File: src/rtl/adc_sample_averager.sv
// Paces getV requests to SPI_Driver, sums 2^LOG2_N samples and offers their truncated mean on a valid/ready port.
// Optional REQ watchdog with sticky timeoutErr: define SPI_TIMEOUT_EN.
//
// state | meaning
// IDLE  | waiting for en with vReady low
// REQ   | getV high, capture first vReady
// DROP  | wait for vReady low, then GAP or OUT
// GAP   | inter-sample idle down-count
// OUT   | avgValid high until avgReady
module adc_sample_averager #(
  parameter int DATA_W  = 10,
  parameter int LOG2_N  = 2,
  parameter int GAP     = 16,
  parameter int TIMEOUT = 4096
) (
  input  logic              CLK,
  input  logic              RST,
  input  logic              en,
  output logic              getV,
  input  logic              vReady,
  input  logic [DATA_W-1:0] v,
  output logic [DATA_W-1:0] avg,
  output logic              avgValid,
  input  logic              avgReady,
  output logic              timeoutErr
);

  localparam int AW = DATA_W + LOG2_N;
  localparam int CW = LOG2_N + 1;
  localparam int GW = (GAP > 0) ? $clog2(GAP + 1) : 1;
  localparam logic [CW-1:0] N_SAMP = CW'(1 << LOG2_N);

  localparam logic [2:0] S_IDLE = 3'd0;
  localparam logic [2:0] S_REQ  = 3'd1;
  localparam logic [2:0] S_DROP = 3'd2;
  localparam logic [2:0] S_GAP  = 3'd3;
  localparam logic [2:0] S_OUT  = 3'd4;

  logic [2:0]        state_q, state_d;
  logic [AW-1:0]     acc_q, acc_d;
  logic [CW-1:0]     cnt_q, cnt_d;
  logic [GW-1:0]     gap_q, gap_d;
  logic [DATA_W-1:0] avg_q, avg_d;

`ifdef SPI_TIMEOUT_EN
  localparam int TW = (TIMEOUT > 1) ? $clog2(TIMEOUT + 1) : 1;
  logic [TW-1:0] to_q, to_d;
  logic          terr_q, terr_d;
`else
  logic unused_cfg;
  assign unused_cfg = (TIMEOUT == 0);
`endif

  always_comb begin
    state_d = state_q;
    acc_d   = acc_q;
    cnt_d   = cnt_q;
    gap_d   = gap_q;
    avg_d   = avg_q;
`ifdef SPI_TIMEOUT_EN
    to_d    = to_q;
    terr_d  = terr_q;
`endif
    case (state_q)
      S_IDLE: begin
        // a stale vReady from a previous conversion must clear before requesting
        if (en && !vReady) begin
          state_d = S_REQ;
          acc_d   = '0;
          cnt_d   = '0;
`ifdef SPI_TIMEOUT_EN
          to_d    = TW'(TIMEOUT - 1);
`endif
        end
      end
      S_REQ: begin
        if (vReady) begin
          acc_d   = acc_q + AW'(v);
          cnt_d   = cnt_q + 1'b1;
          state_d = S_DROP;
        end
`ifdef SPI_TIMEOUT_EN
        else if (to_q == '0) begin
          terr_d  = 1'b1;
          acc_d   = '0;
          cnt_d   = '0;
          state_d = S_DROP;
        end else begin
          to_d = to_q - 1'b1;
        end
`endif
      end
      S_DROP: begin
        if (!vReady) begin
          if (cnt_q == N_SAMP) begin
            avg_d   = acc_q[AW-1:LOG2_N];
            state_d = S_OUT;
          end else begin
            gap_d   = GW'(GAP);
            state_d = S_GAP;
          end
        end
      end
      S_GAP: begin
        if (gap_q == '0) begin
          state_d = S_REQ;
`ifdef SPI_TIMEOUT_EN
          to_d    = TW'(TIMEOUT - 1);
`endif
        end else begin
          gap_d = gap_q - 1'b1;
        end
      end
      S_OUT: begin
        if (avgReady) state_d = S_IDLE;
      end
      default: state_d = S_IDLE;
    endcase
  end

  always_ff @(posedge CLK or posedge RST) begin
    if (RST) begin
      state_q <= S_IDLE;
      acc_q   <= '0;
      cnt_q   <= '0;
      gap_q   <= '0;
      avg_q   <= '0;
    end else begin
      state_q <= state_d;
      acc_q   <= acc_d;
      cnt_q   <= cnt_d;
      gap_q   <= gap_d;
      avg_q   <= avg_d;
    end
  end

`ifdef SPI_TIMEOUT_EN
  always_ff @(posedge CLK or posedge RST) begin
    if (RST) begin
      to_q   <= '0;
      terr_q <= 1'b0;
    end else begin
      to_q   <= to_d;
      terr_q <= terr_d;
    end
  end
  assign timeoutErr = terr_q;
`else
  assign timeoutErr = 1'b0;
`endif

  // outputs decode straight from state so RST removes getV without waiting for a clock
  assign getV     = (state_q == S_REQ);
  assign avgValid = (state_q == S_OUT);
  assign avg      = avg_q;

endmodule
File: config.mk
export PLATFORM = asap7
export DESIGN_NAME = adc_sample_averager
export DESIGN_NICKNAME = d
export VERILOG_FILES = /design/src/rtl/adc_sample_averager.sv
export SDC_FILE = /design/constraint.sdc
export NUM_CORES = 1
export LEC_CHECK = 0
export BUFFER_PORTS_ARGS = -buffer_cell BUFx2_ASAP7_75t_R
export CELL_PAD_IN_SITES_DETAIL_PLACEMENT = 0
export CELL_PAD_IN_SITES_GLOBAL_PLACEMENT = 1
export CORE_ASPECT_RATIO = 2
export CORE_MARGIN = 1
export CORE_UTILIZATION = 45
export CORNER = BC
export CTS_CLUSTER_DIAMETER = 15
export DETAILED_ROUTE_END_ITERATION = 6
export GPL_TIMING_DRIVEN = 0
export PLACE_DENSITY = 0.87
export SLEW_MARGIN = 20
export SYNTH_ARGS = -nofsm -noshare
export SYNTH_HDL_FRONTEND = slang
export SYNTH_SLANG_ARGS = --single-unit
export TNS_END_PERCENT = 20
File: constraint.sdc
# times in ps, capacitances in fF
create_clock -name CLK -period 260 [get_ports CLK]
set_clock_uncertainty 5 [all_clocks]
set_input_delay 13 -clock CLK [delete_from_list [all_inputs] [get_ports CLK]]
set_output_delay 13 -clock CLK [all_outputs]
set_load 1 [all_outputs]
==> results.md <==
- Setup-failing EPs final: 0
- Minimum clock period: 227 ps
- R2r startpoint: acc_q[0]$_DFFE_PP0P_
- M3 Wirelength: 354 um
- DR iter-0 viols: 27
- Cells along the critical path: INVx1, AND2x2, FAx1, AO21x1, AO221x1, AO21x1, AND4x1, AO221x1
- Clk root buf: BUFx4
- Fin. Hold Viols: 0
- Final critical-path share of the clock period: 87.2%
- Vias in the first global route: 2,450
- Share of the synthesized area in the top cell type: 35.2%
- Post-synthesis compound-gate area fraction: 24.8%
- Count leader, synth: INVx1
- Yosys warning total: 1
- M4 wire length: 47 um
- Final GP Congestion: 0.508
- Combinational power share: 58.6%
- Total global routing overflow: 0
- Number of fill cells: 430
- Clock Latency Late Sink: 41 ps
- Psw: 537 uW
- CP endpoint kind: register
- I/O pins: 28
- Total number of vias: 2,609
- CP Launch Type: register
- DR vias/cell: 6.05
- Total routed wirelength: 653 um
- Worst R2R Path Depth: 8
- Post-Syn Area: 35.5 um2
- Post-synthesis adder-cell area fraction: 1.31%
- Die W: 8.28 um
- GR Util All Layers: 7.03%
- Port bufs: 26
- Worst Hold Path EP: acc_q[0]$_DFFE_PP0P_
- Distinct cells, synth: 42
- Num CTS Buffers: 5
- Setup TNS: 0 ps
- Least-Margin Pin Slew: 204 ps
- Row cnt: 46
- Clock Sinks: 33
- Max Cap Viol: 0
- Post-layout util: 55.7%
- Post-cts sizing count: 0
- DRC Markers: 0
- Status: complete, no violations
- Yosys reg bits: 33
- Worst EP required: 283 ps
- Ys flop type: DFFASRHQNx1
- Worst reg2reg setup slack: 33 ps
- M2 wire length: 234 um
- Maximum VDD drop: 0.00516 V
- Hold Crit Start: v[0]
- Worst R2R End: acc_q[6]$_DFFE_PP0P_
- Clock buffer depth: 2
- Worst-path maximum fanout: 3
- Initial Util: 46.0%
- CP Class: register to register
- Final ANT Viol Nets: 0
- Top post-synthesis cells by count: INVx1 (37), DFFASRHQNx1 (33), NAND2x1 (25), AND2x2 (16), OA21x2 (16)
- RSZ-0062 raised after global routing: false
- First-pass GRT wire length: 1090 um
- Power per cell area: 31,200 mW/mm2
- Leakage: 22.1 nW
- Post-synthesis cell count: 267
- Sequential cell area: 12.5 um2
- Die Ht: 14.6 um
- Syn avg cell area: 0.133 um2
- Synth area leaders: DFFASRHQNx1 (35%), NAND2x1 (6.2%), OA21x2 (4.6%), INVx1 (4.6%), AND2x2 (3.9%)
- Hold depth: 4
- Min-Delay Path Class: primary input to register
- CTS tree: built
- Crit path largest cell delay: 47 ps
- ANT cells: 0
- Clock power frac: 12.5%
- H-tree depth: 2
- Net Sw Frac: 40.0%
- Dominant cell type by area after synthesis: DFFASRHQNx1
- Placeable Area: 77.1 um2
- Area of the die: 121 um2
- Clk slew on worst S/H paths: 16 ps
- Setup Buffers After CTS: 0
- Final Max Slew Viols: 0
- Synth-to-layout area growth: 21.0%
- Detailed Place HPWL: 517 um
- Largest net degree at the start of global routing: 34
- Seq/Total Area, Yosys: 35.2%
- Multi-input gate area: 19.9 um2
- Xor/xnor cell area share of the yosys netlist: 6.57%
- Worst path slowest cell: DFFASRHQNx1
- Post-layout nets: 354
- TritonRoute pass-1 iters: 3
- Post-synthesis simple-gate area fraction: 23.5%
- Critical Path AT: 249 ps
- Post-synth ARST share: 100%
- F_max: 4410 MHz
- Share of cells above drive strength 1: 34.2%
- Main combinational cell family by area after synthesis: compound AO/OA/AOI/OAI gates
- Wirelength per Cell: 1.52 um
- Seq pwr share: 28.9%
- Relative slew margins: 36.3%
- Internal power: 806 uW
## power by group through the flow
stage	Sequential [mW]	Combinational, mW	Clock, mW
floorplan	0.383	0.682	0
detailed placement	0.394	0.782	0
global placement	0.391	0.774	0
global route	0.395	0.822	0.177
CTS	0.389	0.787	0.169
finish	0.388	0.787	0.167
## per-stage QoR
step / worst slack, ps / hold slack, ps / instances / instance area (um2) / total power [mW]
5_1_grt: 24.2 / 0.901 / 431 / 43.0 / 1.39
2_1_floorplan: 49.4 / 12.5 / 299 / 36.9 / 1.07
3_3_place_gp: 39.7 / 26.8 / 417 / 41.5 / 1.17
6_report: 33.3 / 1.41 / 431 / 43.0 / 1.34
3_5_place_dp: 36.4 / 26.9 / 417 / 41.5 / 1.18
4_1_cts: 32.9 / 0.999 / 431 / 43.0 / 1.34
## worst max-delay path: cells and delay by family, from the launching register on
kind | cells | cell delay (ps)
flip-flops | 1 | 47
AO/OA/AOI/OAI | 4 | 84
adder cells (fa/ha/maj) | 1 | 25
buffers and inverters | 1 | 10
AND/OR/NAND/NOR | 2 | 40
## sequential cells by signal, summed over array words and instances, names as in the netlist
signal,cells
acc_q,12
avg,10
gap_q,5
cnt_q,3
state_q,3
## area by class of cell
type,count,share of cell area [%]
inverter,40,4.17
clock buffer,8,2.44
multi-input combinational,179,46.4
sequential,33,29.1
tie,34,3.46
tap,92,6.24
timing repair buffer,32,5.43
buffer,13,2.75
## kinds of logic after synthesis
group                    count (synthesis)
buffers and inverters                   53
AND/OR/NAND/NOR                         88
AO/OA/AOI/OAI                           74
other                                    2
XOR/XNOR                                14
adder cells (fa/ha/maj)                  3
flip-flops                              33
## how the worst max path moves through the flow
stage	endpoint	cells after the start	startpoint	slack (ps)
2_1_floorplan	acc_q[6]$_DFFE_PP0P_	8	acc_q[0]$_DFFE_PP0P_	49
3_3_place_gp	acc_q[6]$_DFFE_PP0P_	8	acc_q[0]$_DFFE_PP0P_	40
5_1_grt	acc_q[6]$_DFFE_PP0P_	8	acc_q[0]$_DFFE_PP0P_	24
3_5_place_dp	acc_q[6]$_DFFE_PP0P_	8	acc_q[0]$_DFFE_PP0P_	36
6_report	acc_q[6]$_DFFE_PP0P_	8	acc_q[0]$_DFFE_PP0P_	33
4_1_cts	acc_q[6]$_DFFE_PP0P_	8	acc_q[0]$_DFFE_PP0P_	33
## repair_timing
action	in CTS	in global routing
hold endpoints to repair	6	0
setup endpoints to repair	0	0
hold buffers	6	0
## routing by layer
| layer | track usage, % | part of all wire (%) |
|---|---|---|
| M4 | 2.09 | 7.2 |
| M3 | 14.9 | 54 |
| M7 | 0 | 0 |
| M6 | 0 | 0 |
| M2 | 14.6 | 36 |
| M5 | 2.58 | 2.5 |
## cell usage in the layout, fill, tap and decap left out, drive strengths merged
cell	netlist	final
BUF	13	53
INV	40	40
DFFASRHQN	33	33
TIEHI	1	33
NAND2	25	25
AND2	18	18
OA21	16	16
AO21	12	12
XNOR2	12	12
AND4	8	8
NOR2	8	8
AND3	7	7
OR4	7	7
OAI21	7	7
OR3	7	7
OA211	6	6
AOI21	6	6
AO221	6	6
AO22	5	5
AO32	5	5
OR2	4	4
OAI22	4	4
AOI211	2	2
AND5	2	2
XOR2	2	2
MAJ	2	2
OA222	1	1
NOR3	1	1
OA22	1	1
AOI221	1	1
OR5	1	1
AO222	1	1
AOI22	1	1
FA	1	1
TIELO	1	1
Note: power is estimated with default switching activity, not from simulation.
